**src/rtl/xmit_cu_pkg.sv**
```systemverilog
// xmit_cu_pkg: state encoding and byte width shared by the UART/FIR transmit and receive control units.
package xmit_cu_pkg;
    localparam int BYTE_W = 8;
    typedef enum logic [2:0] {
        IDLE     = 3'd0,
        START_HI = 3'd1,
        WAIT_HI  = 3'd2,
        START_LO = 3'd3,
        WAIT_LO  = 3'd4
    } tx_state_t;
endpackage

```
**src/rtl/xmit_fifo.sv**
```systemverilog
// xmit_fifo: sample buffer with push/pop/full/empty/count; a push into a full FIFO is accepted only alongside a pop.
module xmit_fifo #(
    parameter int DATA_W = 16,
    parameter int DEPTH  = 4
) (
    input  logic                     clk,
    input  logic                     rst,
    input  logic                     i_push,
    input  logic                     i_pop,
    input  logic [DATA_W-1:0]        i_data,
    output logic [DATA_W-1:0]        o_data,
    output logic                     o_full,
    output logic                     o_empty,
    output logic [$clog2(DEPTH):0]   o_count
);
    localparam int AW = $clog2(DEPTH);
    logic [DATA_W-1:0] r_mem [DEPTH];
    logic [AW-1:0]     r_wr;
    logic [AW-1:0]     r_rd;
    logic [AW:0]       r_count;
    logic              w_pop;
    logic              w_push;
    assign w_pop   = i_pop && !o_empty;
    assign w_push  = i_push && (!o_full || w_pop);
    assign o_full  = r_count == (AW + 1)'(DEPTH);
    assign o_empty = r_count == '0;
    assign o_count = r_count;
    assign o_data  = r_mem[r_rd];
    always_ff @(posedge clk) begin
        if (w_push) r_mem[r_wr] <= i_data;
    end
    always_ff @(posedge clk) begin
        if (!rst) begin
            r_wr    <= '0;
            r_rd    <= '0;
            r_count <= '0;
        end else begin
            if (w_push) r_wr <= r_wr + 1'b1;
            if (w_pop) r_rd <= r_rd + 1'b1;
            r_count <= r_count + (AW + 1)'(w_push) - (AW + 1)'(w_pop);
        end
    end
endmodule

```
**src/rtl/xmit_cu.sv**
```systemverilog
// xmit_cu: buffers FIR samples and sends each one to the UART transmitter as two bytes, MSB first,
// using the TxD_start / TxD_busy handshake.
module xmit_cu
    import xmit_cu_pkg::*;
#(
    parameter int DATA_W     = 16,
    parameter int FIFO_DEPTH = 4
) (
    input  logic              clk,
    input  logic              rst,
    input  logic              FIR_done,
    input  logic [DATA_W-1:0] FIR_out,
    input  logic              TxD_busy,
    output logic              TxD_start,
    output logic [7:0]        TxD_data,
    output logic              sample_drop,
    output logic              fifo_empty,
    output logic              tx_idle
);
    if (DATA_W != 2 * BYTE_W) begin : g_bad_width
        $error("xmit_cu: DATA_W must be 16");
    end
    if (FIFO_DEPTH < 2 || (FIFO_DEPTH & (FIFO_DEPTH - 1)) != 0) begin : g_bad_depth
        $error("xmit_cu: FIFO_DEPTH must be a power of 2 and >= 2");
    end
    tx_state_t                   r_state;
    tx_state_t                   w_next;
    logic [DATA_W-1:0]           r_hold;
    logic [BYTE_W-1:0]           r_data;
    logic                        r_guard;
    logic                        r_drop;
    logic [DATA_W-1:0]           w_head;
    logic [DATA_W-1:0]           w_src;
    logic                        w_pop;
    logic                        w_full;
    logic [$clog2(FIFO_DEPTH):0] w_count;
    xmit_fifo #(.DATA_W(DATA_W), .DEPTH(FIFO_DEPTH)) u_fifo (
        .clk     (clk),
        .rst     (rst),
        .i_push  (FIR_done),
        .i_pop   (w_pop),
        .i_data  (FIR_out),
        .o_data  (w_head),
        .o_full  (w_full),
        .o_empty (fifo_empty),
        .o_count (w_count)
    );
    assign w_pop       = (r_state == IDLE) && !fifo_empty;
    assign TxD_start   = (r_state == START_HI) || (r_state == START_LO);
    assign TxD_data    = r_data;
    assign sample_drop = r_drop;
    assign tx_idle     = (r_state == IDLE) && (w_count == '0);
    // Hold rotates by a byte when the LSB is sent, so the byte to send next is always the top one.
    assign w_src = (r_state == IDLE) ? w_head : {r_hold[BYTE_W-1:0], r_hold[DATA_W-1 -: BYTE_W]};
    always_comb begin
        w_next = r_state;
        case (r_state)
            IDLE:     w_next = fifo_empty ? IDLE : START_HI;
            START_HI: w_next = WAIT_HI;
            WAIT_HI:  w_next = (r_guard && !TxD_busy) ? START_LO : WAIT_HI;
            START_LO: w_next = WAIT_LO;
            WAIT_LO:  w_next = (r_guard && !TxD_busy) ? IDLE : WAIT_LO;
            default:  w_next = IDLE;
        endcase
    end
    always_ff @(posedge clk) begin
        if (!rst) begin
            r_state <= IDLE;
            r_hold  <= '0;
            r_data  <= '0;
            r_guard <= 1'b0;
            r_drop  <= 1'b0;
        end else begin
            r_state <= w_next;
            r_guard <= (r_state == WAIT_HI) || (r_state == WAIT_LO);
            r_drop  <= FIR_done && w_full && !w_pop;
            if (w_next == START_HI || w_next == START_LO) begin
                r_hold <= w_src;
                r_data <= w_src[DATA_W-1 -: BYTE_W];
            end
        end
    end
endmodule
```
**config.mk**
```make
export PLATFORM = ihp-sg13g2
export DESIGN_NAME = xmit_cu
export DESIGN_NICKNAME = d
export VERILOG_FILES = /design/src/rtl/xmit_cu_pkg.sv /design/src/rtl/xmit_fifo.sv /design/src/rtl/xmit_cu.sv
export SDC_FILE = /design/constraint.sdc
export NUM_CORES = 1
export LEC_CHECK = 0
export BUFFER_PORTS_ARGS = -buffer_cell sg13g2_buf_4
export CORE_ASPECT_RATIO = 1.25
export CORE_MARGIN = 35
export CORE_UTILIZATION = 33
export DETAILED_ROUTE_END_ITERATION = 10
export PLACE_DENSITY = 0.55
export SETUP_SLACK_MARGIN = 0.15
export SKIP_LAST_GASP = 1
export SLEW_MARGIN = 20
export SYNTH_ARGS = -nofsm -noshare
export SYNTH_HDL_FRONTEND = slang
export SYNTH_SLANG_ARGS = --single-unit
```
**constraint.sdc**
```tcl
create_clock -name clk -period 1.7 [get_ports clk]
set_input_delay 0.34 -clock clk [delete_from_list [all_inputs] [get_ports clk]]
set_output_delay 0.34 -clock clk [all_outputs]
set_load 0.02 [all_outputs]
```
* Word level (Yosys, flattened, before mapping)
Memory sizes are Yosys's and may differ from the RTL's. A register that Yosys moved wholly into a read port is not among the register bits.
Cells that the tools add are included.
** Storage, ports and cells
- Memory bits (writable) :: 64
- Memories :: 1
- Register bits :: 36
- Word-level logic and storage cells :: 46
- Bits of input ports :: 20
- Output and inout bits :: 12
** Operators by class
- Equal/unequal tests :: 7
- Muxes and demuxes :: 9
- Reduce and logical (&&, ||, !) cells :: 17
- $add $sub $neg :: 4
** Memory list
- u_fifo.r_mem :: words 4, bits a word 16, rd ports 1, clocked after memory_dff 1, write ports 1, RTL line xmit_fifo.sv:17 : logic [DATA_W-1:0] r_mem [DEPTH];
** Operators by type and width (number)
- two-way mux 16 bit :: 1
- case mux 3 bit (5 select lines) :: 1
- == test 3 x 2 -> 1 bit (second input constant) :: 3
- logical AND 1 bit :: 7
- == test 3 x 1 -> 1 bit (second input constant) :: 2
- == test 3 bit (second input constant) :: 2
- zero test 3 bit :: 2
- adder 2 x 1 -> 2 bit (second input constant) :: 2
- zero test 1 bit :: 4
- logical OR 1 bit :: 4
- two-way mux 1 bit :: 4
- two-way mux 2 bit :: 2
- adder 3 x 1 -> 3 bit :: 1
- two-way mux 3 bit :: 1
- subtractor 3 x 1 -> 3 bit :: 1

* Longest topological paths before layout
Gate-level depths: netlist (run 1).
- Depth in word-level cells :: 8
- Gate-level depth with buffers :: 9
- Depth with buffers taken out :: 4

* Cells and area by module
From an unflattened synthesis (run 1), not the netlist that was laid out.
** Unflattened totals
- Cells, all modules :: 340
- Area, all modules :: 8017.8 um^2
** Modules (own cells, without submodules)
- xmit_fifo :: area an instance 5980.3 um^2, instances 1, sequential area each 3576.2 um^2, cells an instance 213
- xmit_cu :: area an instance 2037.6 um^2, instances 1, sequential area each 1028.8 um^2, cells an instance 127

* Least setup slack after synthesis (run 1)
OpenSTA, ideal clock, no wires.
- Kind :: reg2reg
- Start point :: register r_state[0]
- End point :: memory u_fifo.r_mem[0][10]
- Path buffers :: 5
- Arrival time :: 1.075 ns
- Data required time :: 1.578 ns
- Stages on the path, launching flop included :: 10
- Setup time :: 0.122 ns
- Setup slack :: 0.503 ns
- Clock period less this slack :: 1.197 ns
- Path through :: dfrbpq_1 buf_4 or3_1 buf_2 nand4_1 buf_8 nand4_1 buf_4 buf_8 mux2_1
** Between the ends
- Word-level cells in the longest chain between the ends :: 7
** Ends and longest elaborated chain
- from (decl) :: RTL line xmit_cu.sv:26 : tx_state_t r_state;
- from (signal assigned) :: RTL line xmit_cu.sv:74 : r_state <= w_next;
- zero test 3 bit :: RTL line xmit_cu.sv:48 : assign w_pop = (r_state == IDLE) && !fifo_empty;
- logical AND 1 bit :: RTL line xmit_cu.sv:48
- logical AND 1 bit :: RTL line xmit_fifo.sv:23 : assign w_pop = i_pop && !o_empty;
- logical OR 1 bit :: RTL line xmit_fifo.sv:24 : assign w_push = i_push && (!o_full || w_pop);
- logical AND 1 bit :: RTL line xmit_fifo.sv:24
- two-way mux 1 bit :: RTL line xmit_fifo.sv:30 : if (w_push) r_mem[r_wr] <= i_data;
- two-way mux 1 bit (implied by the code) :: RTL line xmit_fifo.sv:30
- to (decl) :: RTL line xmit_fifo.sv:17
Every way passes these cells.

* Final worst setup path (run 1)
- Start point :: register u_fifo.r_count[2] (netlist: u_fifo.o_count[2])
- End point :: output port tx_idle
** Between the ends
- Word-level cells in the longest chain between the ends :: 2
** Ends and longest elaborated chain
- from (decl) :: RTL line xmit_fifo.sv:20 : logic [AW:0] r_count;
- from (signal assigned) :: RTL line xmit_fifo.sv:40 : r_count <= r_count + (AW + 1)'(w_push) - (AW + 1)'(w_pop);
- zero test 3 bit :: RTL line xmit_cu.sv:52 : assign tx_idle = (r_state == IDLE) && (w_count == '0);
- logical AND 1 bit :: RTL line xmit_cu.sv:52
- to (decl) :: RTL line xmit_cu.sv:18 : output logic tx_idle
Every way passes these cells.

==> metrics.md, run 1 <==
| Metric | Value |
|---|---|
| Initial antenna violation count | 0 |
| Final Hold Viols | 0 |
| Sink Count | 94 |
| Slew HR | 87.7% |
| Post-route setup slack | 278 ps |
| Yosys top cell by area | dfrbpq_1 |
| Outcome | finished with violations |
| Hold WC Path Type | primary input to flip-flop |
| Vias per inst | 5.86 |
| Starting Density | between 30% and 40% |
| PwrDens | 745 nW/µm² |
| Slew Viols, Final | 0 |
| Placed Area | ~9200 µm² |
| Sequential Power Share | 53.5% |
| Area contributors post-synth | dfrbpq_1, mux2_1, o21ai_1 |
| Total grt overflow | 0 |
| Setup TNS | 0 ps |
| Hold buffers post-CTS | 0 |
| Die H | roughly 250 µm |
| Synth Area per Inst | approximately 21 µm² |
| Switching share of total power | between 20 and 25% |
| Post-Syn Instances | approximately 400 |
| Post-layout util | between 40% and 50% |
| Die area | around 52000 µm² |
| WP data arrival | ~1100 ps |
| Worst-path fanout max | 8 |
| Clk pwr share | 27.8% |
| Layout cell share with drive strength beyond 1 | 10.6% |
| Total track usage | a little under 4% |
| Setup WS pre-CTS | about 220 ps |
| Global-route wire length before repair | about 23000 µm |
| Core Box Area | approximately 25000 µm² |
| Layout fillers | 1499 |
| Diodes inserted | 0 |
| Total number of vias | ~3200 |
| Num CTS Buffers | 17 |
| Vias in the first global route | about 3400 |
| DRC Markers | 0 |
| Post-route clock period utilization | between 80% and 90% |
| Worst-skew pair later-pin latency | about 300 ps |
| Leak | 974 nW |
| Mapped Area | between 8000 and 9000 µm² |
| Yosys reg bits | between 90 and 100 |
| CTS tree | built |
| Num rows | 46 |
| Routed Antenna Nets | 0 |
| Clock skew | ~4.8 ps |
| Wire per inst | ~28 µm |
| Violated checks | fanout limit |
| NetSw | 1.63 mW |
| Clk root buf | buf_8 |
| Layout Area Growth over Synthesis | 20.8% |
| Final instance area | 10000 µm² |
| Final wirelength | between 10000 and 15000 µm |
| Fmax | approximately 700 MHz |
| RSZ-0062 raised after global routing | no |
| Die X | about 210 µm |
| Drt initial violations | 163 |
| Max-fanout violation count | 1 |
| CTS clk-pin slew, worst paths | 30 ps |
| Port bufs | 31 |
| Largest net degree at the start of global routing | 17 |
| H-tree levels | 4 |
| RD Place Congestion | around 0.48 |
| Setup CP Type | flip-flop to output port |
| Startpoint types | flip-flop |
| Sequential share of the synthesized area | 55.6% |
| CP endpoint kind | output port |
| Max IR drop VDD | 8.03 mV |
| Comb power frac | 18.7% |
| CTS Buffer Depth | 2 |
| Slew at the pin with the worst max-slew slack | 310 ps |
| Final setup vio count | 0 |
| Tmin final | around 1400 ps |
| Well Taps | 0 |
| DPL Wire Length | 11500 µm |
| Post-layout net count | around 560 |
| Fin Hold WS | between 200 and 250 ps |
| Ys Warns | 1 |
| Internal Power | 5.83 mW |
| Worst Path Required | around 1400 ps |
| Max_cap viols | 0 |
| Yosys cell types | 27 |
| Pre-antenna DRT Iters | 4 |
| Num ports | 32 |
| Top cell type's share of synthesized area | between 50% and 60% |
[registers in the layout, indices dropped and copies added (netlist names), named ones only]
signal,count
r_guard,1
u_fifo.o_count,3
u_fifo.r_wr,2
u_fifo.r_mem,64
u_fifo.r_rd,2
r_hold,16
r_state,3
sample_drop,1
[cell families (layout without fill, tap and decap cells)]
family,Yosys count,after routing,synth area share (%)
muxes,82,82,18.0
DFF,94,94,55.6
buffers and inverters,54,99,6.22
xor gates and xnor gates,6,6,1.05
and+or+nand+nor,89,89,9.57
other,1,94,0.0876
AOI/OAI and AO/OA,75,75,9.51
[critical path, cell delays in order, from the launching register on]
cell      delay, ps
dfrbpq_1        240
nor3_1          280
and2_1          160
buf_4           100
[per-layer routing]
layer	track usage [%]	routed length (µm)	vias to the layer above
Metal4	0.148	381	0
Metal5	0	0	-
Metal2	10.1	8420	1432
Metal1	-	-	1667
Metal3	6.04	6190	61
[final timing paths]
kind	startpoint	cells past startpoint	slack, ps	to
setup / recovery	u_fifo.o_count[2]	3	280	tx_idle
hold / removal	FIR_out[7]	2	250	u_fifo.r_mem[3][7]
setup reg to reg	r_state[0]	5	280	u_fifo.r_mem[2][14]
hold reg to reg	u_fifo.r_rd[1]	2	310	u_fifo.r_rd[1]
[placed cells by master, fill, tap and decap left out]
| cell | netlist | final |
|---|---|---|
| dfrbpq_1 | 94 | 94 |
| tiehi | 1 | 94 |
| mux2_1 | 82 | 82 |
| o21ai_1 | 33 | 33 |
| buf_4 | 6 | 32 |
| buf_1 | 24 | 32 |
| a21oi_1 | 20 | 20 |
| and2_1 | 18 | 18 |
| nand2b_1 | 18 | 18 |
| nand2_1 | 18 | 18 |
| a221oi_1 | 17 | 17 |
| buf_16 | 0 | 16 |
| inv_1 | 10 | 12 |
| nor2_1 | 10 | 10 |
| nor3_1 | 7 | 7 |
| nand4_1 | 6 | 6 |
| xnor2_1 | 6 | 6 |
| buf_2 | 9 | 6 |
| nand3_1 | 5 | 5 |
| a21o_1 | 3 | 3 |
| nor3_2 | 2 | 2 |
| a22oi_1 | 2 | 2 |
| nor2b_1 | 1 | 1 |
| or3_1 | 1 | 1 |
| nor4_1 | 1 | 1 |
| or2_1 | 1 | 1 |
| or4_1 | 1 | 1 |
| buf_8 | 5 | 1 |
[cell usage after synthesis]
library cell and number:
dfrbpq_1 94, mux2_1 82, o21ai_1 33, buf_1 24
a21oi_1 20, and2_1 18, nand2_1 18, nand2b_1 18
a221oi_1 17, inv_1 10, nor2_1 10, buf_2 9
nor3_1 7, buf_4 6, nand4_1 6, xnor2_1 6
buf_8 5, nand3_1 5, a21o_1 3, a22oi_1 2
nor3_2 2, nor2b_1 1, nor4_1 1, or2_1 1
or3_1 1, or4_1 1, tiehi 1
[area by class of cell]
class | count | area [µm²] | area share [%]
clock buffers | 17 | 749 | 7.49
clock inverters | 2 | 10.9 | 0.109
inverters | 10 | 54.4 | 0.544
multi-input cells | 252 | 3160 | 31.5
flip-flops and latches | 94 | 4600 | 46.0
tie cells | 94 | 682 | 6.82
repair buffers | 70 | 751 | 7.51
[timing repair]
| action | CTS | global route |
|---|---|---|
| setup endpoints to repair | 0 | 46 |
| gates resized for setup | 0 | 6 |
| setup buffers | 0 | 1 |
[through the flow]
step | power (mW) | instances
after floorplan | 4.96 | 494
after global placement | 5.41 | 519
after detailed placement | 5.43 | 519
after CTS | 7.53 | 538
after global routing | 7.79 | 539
final | 7.46 | 539
[power by group through the flow]
stage | combinational (mW) | clock [mW] | sequential [mW]
floorplan | 1.05 | 0 | 3.91
global placement | 1.39 | 0 | 4.02
global route | 1.55 | 2.19 | 4.05
detailed placement | 1.40 | 0 | 4.03
finish | 1.39 | 2.07 | 3.99
CTS | 1.41 | 2.11 | 4.00
Note: power is estimated with default switching activity, not from simulation.
==> run 2, diff against run 1 <==
--- a/config.mk
+++ b/config.mk
@@ -10,7 +10,7 @@
 export CORE_MARGIN = 35
 export CORE_UTILIZATION = 33
 export DETAILED_ROUTE_END_ITERATION = 10
-export PLACE_DENSITY = 0.55
+export PLACE_DENSITY = 0.57
 export SETUP_SLACK_MARGIN = 0.15
 export SKIP_LAST_GASP = 1
 export SLEW_MARGIN = 20
==> constraint.sdc (replaced) <==
create_clock -name clk -period 1.25 [get_ports clk]
set_input_delay 0.25 -clock clk [delete_from_list [all_inputs] [get_ports clk]]
set_output_delay 0.25 -clock clk [all_outputs]
set_load 0.02 [all_outputs]
==> run 2 against run 1 <==
Clock power up 36%. Non-clock buffer count up 32. The run still ends with fanout limit unresolved. Largest cell class unchanged. Sequential cell count unchanged. Register-to-register slack worse by 200 ps. Critical path type unchanged. Combinational power up 65%. Sequential power up 36%. Die area unchanged.
==> metrics.md, run 2 (same netlist as run 1, synthesis figures left out) <==
| Metric | Value |
|---|---|
| Outcome | finished with violations (unchanged) |
| Violated checks | fanout limit (unchanged) |
| Worst-path fanout max | 4 (was 8) |
| Final Hold Viols | 0 (unchanged) |
| Routed Antenna Nets | 0 (unchanged) |
| Slew HR | 91.8% (was 87.7%) |
| Well Taps | 0 (unchanged) |
| Clk root buf | buf_8 (unchanged) |
| Startpoint types | flip-flop (unchanged) |
| Max IR drop VDD | 19.7 mV (was 8.03 mV) |
| Most used cell, CP | buf_8 |
| Tot Pwr | 10.5 mW (was 7.46 mW) |
| Wire per inst | 26.7 µm (was 27.8 µm) |
| Placed Area | 9430 µm² (was 9230 µm²) |
| Sequential Power Share | 51.4% (was 53.5%) |
| CP endpoint kind | output port (unchanged) |
| Placed Instances | 528 (was 519) |
| Hold WC Path Type | primary input to flip-flop (unchanged) |
| Starting Density | 33.6% (unchanged) |
| Max-fanout violation count | 1 (unchanged) |
| Non-Filler Instances | 571 (was 539) |
| Worst Path Required | 1000 ps (was 1360 ps) |
| Setup TNS | 0 ps (unchanged) |
| Most frequent cells in the layout | tiehi, dfrbpq_1, mux2_1, buf_4, o21ai_1 (was dfrbpq_1, tiehi, mux2_1, o21ai_1) |
| WP data arrival | 960 ps (was 1080 ps) |
| Layout Area Growth over Synthesis | 31.5% (was 20.8%) |
| Initial antenna violation count | 0 (unchanged) |
| Total grt overflow | 0 (unchanged) |
| Layout cell share with drive strength beyond 1 | 18.2% (was 10.6%) |
| Routed wl Metal4 | 165 µm (was 381 µm) |
| Vias per inst | 5.61 (was 5.86) |
| Diodes inserted | 0 (unchanged) |
| Worst R2R Path Depth | 8 (was 5) |
| Total number of vias | 3206 (was 3160) |
| Clock skew | 6.24 ps (was 4.79 ps) |
| Drt initial violations | 136 (was 163) |
| Crit-path cells | buf_1, buf_8, nor3_2, and2_1, buf_8 (was nor3_1, and2_1, buf_4) |
| Tmin final | between 1000 and 1500 ps |
| CTS clk-pin slew, worst paths | 30 ps (about the same) |
| Setup CP Type | flip-flop to output port (unchanged) |
| Internal Power | 8.26 mW (was 5.83 mW) |
| Largest net degree at the start of global routing | 17 (unchanged) |
| Setup WS pre-CTS | 15.9 ps (was 218 ps) |
| PwrDens | 967 nW/µm² (was 745 nW/µm²) |
| Switching share of total power | 21.6% (was 21.9%) |
| Layout fillers | 1435 (was 1499) |
| Num CTS Buffers | 17 (unchanged) |
| Critical Path Max Stage Delay | 190 ps (was 280 ps) |
| NetSw | 2.28 mW (was 1.63 mW) |
| Slew Viols, Final | 0 (unchanged) |
| Max FFs per register | 64 (unchanged) |
| DRC Markers | 0 (unchanged) |
| Die H | 247 µm (unchanged) |
| Total track usage | 3.99% (was 3.98%) |
| Die X | 212 µm (unchanged) |
| Post-layout net count | 591 (was 559) |
| Commonest non-fill, non-tap cell in the layout | tiehi |
| Post-route setup slack | 40.4 ps (was 278 ps) |
| Global-route wire length before repair | 23500 µm (was 23300 µm) |
| Port bufs | 31 (unchanged) |
| CTS Buffer Depth | 2 (unchanged) |
| H-tree levels | 4 (unchanged) |
| Slew at the pin with the worst max-slew slack | 205 ps (was 310 ps) |
| Sink Count | 94 (unchanged) |
| RD Place Congestion | 0.475 (about the same) |
| Worst-skew pair later-pin latency | 300 ps (about the same) |
| CP max-delay cell | dfrbpq_2 (was nor3_1) |
| Vias in the first global route | 3379 (was 3352) |
| Reg with most FFs | u_fifo.r_mem (unchanged) |
| Num rows | 46 (unchanged) |
| Die area | 52300 µm² (unchanged) |
| Leak | 945 nW (was 974 nW) |
| Clk pwr share | 26.7% (was 27.8%) |
| Metal2 wire length | 8610 µm (was 8420 µm) |
| Wire length on Metal3 | 6480 µm (was 6190 µm) |
| Num ports | 32 (unchanged) |
| Worst Hold Path Cells | 3 (was 2) |
| Post-route clock period utilization | a little over nine tenths |
| Core Box Area | 24600 µm² (unchanged) |
| Final wirelength | 15300 µm (was 15000 µm) |
| DPL Wire Length | 11300 µm (was 11500 µm) |
| CTS tree | built (unchanged) |
| Comb power frac | 21.9% (was 18.7%) |
| Fmax | slightly above 800 MHz |
| Final instance area | 10900 µm² (was 10000 µm²) |
| Pre-antenna DRT Iters | 4 (unchanged) |
| Final setup vio count | 0 (unchanged) |
| RSZ-0062 raised after global routing | yes (was no) |
| Regs by FF count | u_fifo.r_mem: 64 flops, r_hold: 16 flops (unchanged) |
| Max_cap viols | 0 (unchanged) |
[run 2: critical path: cells and delay by family, from the launching register on]
kind,cells,cell delay (ps)
simple gates,2,220
flops,1,190
buf+inv,3,250
[run 2: cell type report]
type                    instances  area (µm²)  share of cell area [%]
tie cells                      94         682                    6.26
clock buffers                  17         749                    6.88
multi-input cells             252        3190                    29.2
flip-flops and latches         94        4620                    42.4
clock inverters                 2        10.9                  0.0999
repair buffers                102        1590                    14.6
inverters                      10        54.4                   0.500
[run 2: metrics by stage]
step           hold slack [ps]  utilization [%]
2_1_floorplan              293                -
3_3_place_gp               282             38.3
3_5_place_dp               289             38.3
4_1_cts                    118             42.8
5_1_grt                    127             44.2
6_report                   134             44.2
[run 2: power groups by stage]
stage	Clock [mW]	Sequential (mW)	Combinational, mW
after global routing	2.97	5.50	2.54
final	2.81	5.42	2.30
after global placement	0	5.44	1.95
after CTS	2.87	5.44	2.15
after detailed placement	0	5.46	1.97
after floorplan	0	5.32	1.45
[run 2: worst paths after layout]
path / startpoint / end / slack, ps
setup / recovery: r_state[0] / tx_idle / 40
hold / removal: rst / u_fifo.o_count[2] / 130
setup reg to reg: r_state[0] / u_fifo.r_mem[3][9] / 80
hold reg to reg: u_fifo.r_mem[2][9] / u_fifo.r_mem[2][9] / 310
[run 2: routing by layer]
metal   share of wire [%]  track usage, %  vias up
Metal2                 56            9.90     1430
Metal5                  0               0        -
Metal1                  -               -     1738
Metal3                 42            6.40       38
Metal4                1.1               0        0
[run 2: timing repair]
item                       in CTS  in global routing
setup buffers                  14                 10
setup endpoints to repair      69                 83
hold buffers                    0                  0
resized for setup              39                 32
pin swaps                       5                  9
==> run 3, diff against run 2 <==
--- a/config.mk
+++ b/config.mk
@@ -6,7 +6,6 @@
 export NUM_CORES = 1
 export LEC_CHECK = 0
 export BUFFER_PORTS_ARGS = -buffer_cell sg13g2_buf_4
-export CORE_ASPECT_RATIO = 1.25
 export CORE_MARGIN = 35
 export CORE_UTILIZATION = 33
 export DETAILED_ROUTE_END_ITERATION = 10
==> run 3 against run 2 <==
The run still ends with fanout limit unresolved. Routed wire length increased by 6.4%. Clock power about the same. Critical path depth stayed put. Worst hold slack better by 21 ps. Global-route usage up 0.18 points. Clock-buffer cell count stayed put. Sequential power about the same. Final cell count up 2.3%. Total power rose by 1.3%. Utilization rose by 0.67 points. Sequential share of layout area fell by 0.37 points. Highest routed layer unchanged.
==> metrics.md, run 3 (same netlist as run 1, synthesis figures left out) <==
| Metric | Value |
|---|---|
| Worst-path fanout max | 4 (unchanged) |
| Total number of vias | 3246 (was 3206) |
| Post-layout net count | 604 (was 591) |
| Post-route clock period utilization | 96.0% (was 96.8%) |
| Flop-to-flop setup slack | 90 ps (was 80 ps) |
| Final Hold Viols | 0 (unchanged) |
| PwrDens | 971 nW/µm² (was 967 nW/µm²) |
| Vias in the first global route | 3401 (was 3379) |
| Internal Power | 8.33 mW (was 8.26 mW) |
| Comb power frac | 22.7% (was 21.9%) |
| Layout Area Growth over Synthesis | 32.7% (was 31.5%) |
| Startpoint types | flip-flop (unchanged) |
| Max FFs per register | 64 (unchanged) |
| Slew HR | 91.2% (was 91.8%) |
| Worst-skew pair later-pin latency | 300 ps (about the same) |
| CTS tree | built (unchanged) |
| Sink Count | 94 (unchanged) |
| Die H | 228 µm (was 247 µm) |
| Wire per inst | 27.8 µm (was 26.7 µm) |
| Clk pwr share | 26.5% (was 26.7%) |
| Switching share of total power | 22.0% (was 21.6%) |
| Setup TNS | 0 ps (unchanged) |
| Well Taps | 0 (unchanged) |
| H-tree levels | 4 (unchanged) |
| Layout fillers | 1393 (was 1435) |
| Die area | 52200 µm² (was 52300 µm²) |
| Num rows | 41 (was 46) |
| Leak | 933 nW (was 945 nW) |
| Slew Viols, Final | 0 (unchanged) |
| CP endpoint kind | output port (unchanged) |
| Commonest non-fill, non-tap cell in the layout | tiehi (unchanged) |
| Global-route wire length before repair | 24100 µm (was 23500 µm) |
| CTS Buffer Depth | 2 (unchanged) |
| Setup CP Type | flip-flop to output port (unchanged) |
| Regs by FF count | u_fifo.r_mem: 64 flops, r_hold: 16 flops (unchanged) |
| Hold WC Path Type | primary input to flip-flop (unchanged) |
| DRC Markers | 0 (unchanged) |
| Clk root buf | buf_8 (unchanged) |
| Clock skew | 2.53 ps (was 6.24 ps) |
| Initial antenna violation count | 0 (unchanged) |
| Largest net degree at the start of global routing | 17 (unchanged) |
| Core Box Area | 24500 µm² (was 24600 µm²) |
| Final wirelength | 16200 µm (was 15300 µm) |
| Reg with most FFs | u_fifo.r_mem (unchanged) |
| Metal2 wire length | 8790 µm (was 8610 µm) |
| RD Place Congestion | 0.484 (was 0.475) |
| Max-fanout violation count | 1 (unchanged) |
| Drt initial violations | 138 (was 136) |
| Fmax | 834 MHz (was 827 MHz) |
| Tot Pwr | 10.7 mW (was 10.5 mW) |
| Outcome | finished with violations (unchanged) |
| Routed wl Metal4 | 410 µm (was 165 µm) |
| Most frequent cells in the layout | tiehi, dfrbpq_1, mux2_1, buf_1, buf_4 (was tiehi, dfrbpq_1, mux2_1, buf_4, o21ai_1) |
| Violated checks | fanout limit (unchanged) |
| Slew at the pin with the worst max-slew slack | 221 ps (was 205 ps) |
| Total track usage | 4.17% (was 3.99%) |
| Routed Antenna Nets | 0 (unchanged) |
| Diodes inserted | 0 (unchanged) |
| Max IR drop VDD | 11.1 mV (was 19.7 mV) |
| Layout cell share with drive strength beyond 1 | 18.2% (about the same) |
| Max_cap viols | 0 (unchanged) |
| Hold buffers post-CTS | 0 (unchanged) |
| Total grt overflow | 0 (unchanged) |
| Num ports | 32 (unchanged) |
| Sequential Power Share | 50.8% (was 51.4%) |
| Wire length on Metal3 | 7020 µm (was 6480 µm) |
| NetSw | 2.35 mW (was 2.28 mW) |
| Pre-antenna DRT Iters | 4 (unchanged) |
| Port bufs | 31 (unchanged) |
| Starting Density | 33.8% (was 33.6%) |
| CTS clk-pin slew, worst paths | 30 ps (about the same) |
| Vias per inst | 5.56 (was 5.61) |
| Num CTS Buffers | 17 (unchanged) |
| Final setup vio count | 0 (unchanged) |
| DPL Wire Length | 11900 µm (was 11300 µm) |
| Tmin final | 1200 ps (was 1210 ps) |
| RSZ-0062 raised after global routing | yes (unchanged) |
| Worst Path Required | 1000 ps (about the same) |
| WP data arrival | 950 ps (was 960 ps) |
| Die X | 228 µm (was 212 µm) |
-- run 3: cell types whose count changed in the layout (fill, tap and decap cells not counted), sizes merged --
cell | previous run | this run
buf | 119 | 132
-- run 3: power groups by stage --
stage / Clock [mW] / Sequential (mW) / Combinational [mW]
CTS: 2.87 / 5.44 / 2.26
global route: 2.97 / 5.50 / 2.65
global placement: 0 / 5.46 / 2.02
finish: 2.83 / 5.43 / 2.42
floorplan: 0 / 5.32 / 1.45
detailed placement: 0 / 5.47 / 2.03
-- run 3: timing repair --
action	4_1_cts	5_1_grt
gates cloned	0	0
setup buffers	19	14
resized for setup	42	23
pin swaps	5	10
endpoints found under the setup margin	85	89
-- run 3: critical path, stage by stage, from the launching register on --
cell and delay [ps]:
dfrbpq_2 190, buf_4 80, buf_8 70, nor3_2 100, and2_1 130, buf_8 80
-- run 3: path summary, 6_finish.rpt --
path | start | cells past startpoint | to
worst min-delay path | FIR_out[5] | 2 | u_fifo.r_mem[2][5]
worst max-delay path | r_state[0] | 5 | tx_idle
worst min register to register | u_fifo.r_mem[1][2] | 1 | u_fifo.r_mem[1][2]
worst max register to register | r_state[2] | 7 | u_fifo.r_mem[3][4]
-- run 3: layout make-up --
type | instances | area [µm²] | area share [%]
Clock buffer | 17 | 749 | 6.82
Multi-Input combinational cell | 252 | 3190 | 29.0
Clock inverter | 2 | 10.9 | 0.0990
Timing Repair Buffer | 115 | 1690 | 15.3
Inverter | 10 | 54.4 | 0.495
Sequential cell | 94 | 4620 | 42.0
Tie cell | 94 | 682 | 6.21
-- run 3: through the flow --
| stage | util, % | cells | cell area, µm² | hold slack [ps] | setup slack, ps |
|---|---|---|---|---|---|
| final | 44.9 | 584 | 11000 | 155 | 50.4 |
| after global routing | 44.9 | 584 | 11000 | 131 | -21.3 |
| after CTS | 43.8 | 570 | 10700 | 132 | 106 |
| after detailed placement | 38.8 | 532 | 9500 | 310 | -16.3 |
| after global placement | 38.8 | 532 | 9500 | 308 | 11.6 |
| after floorplan | - | 494 | 9060 | 293 | 101 |
-- run 3: metal layers --
metal / global-route usage [%] / vias to the layer above / share of wire [%]
Metal5: 0 / - / 0
Metal2: 10.2 / 1427 / 54
Metal1: - / 1763 / -
Metal4: 0 / 0 / 2.5
Metal3: 6.78 / 56 / 43
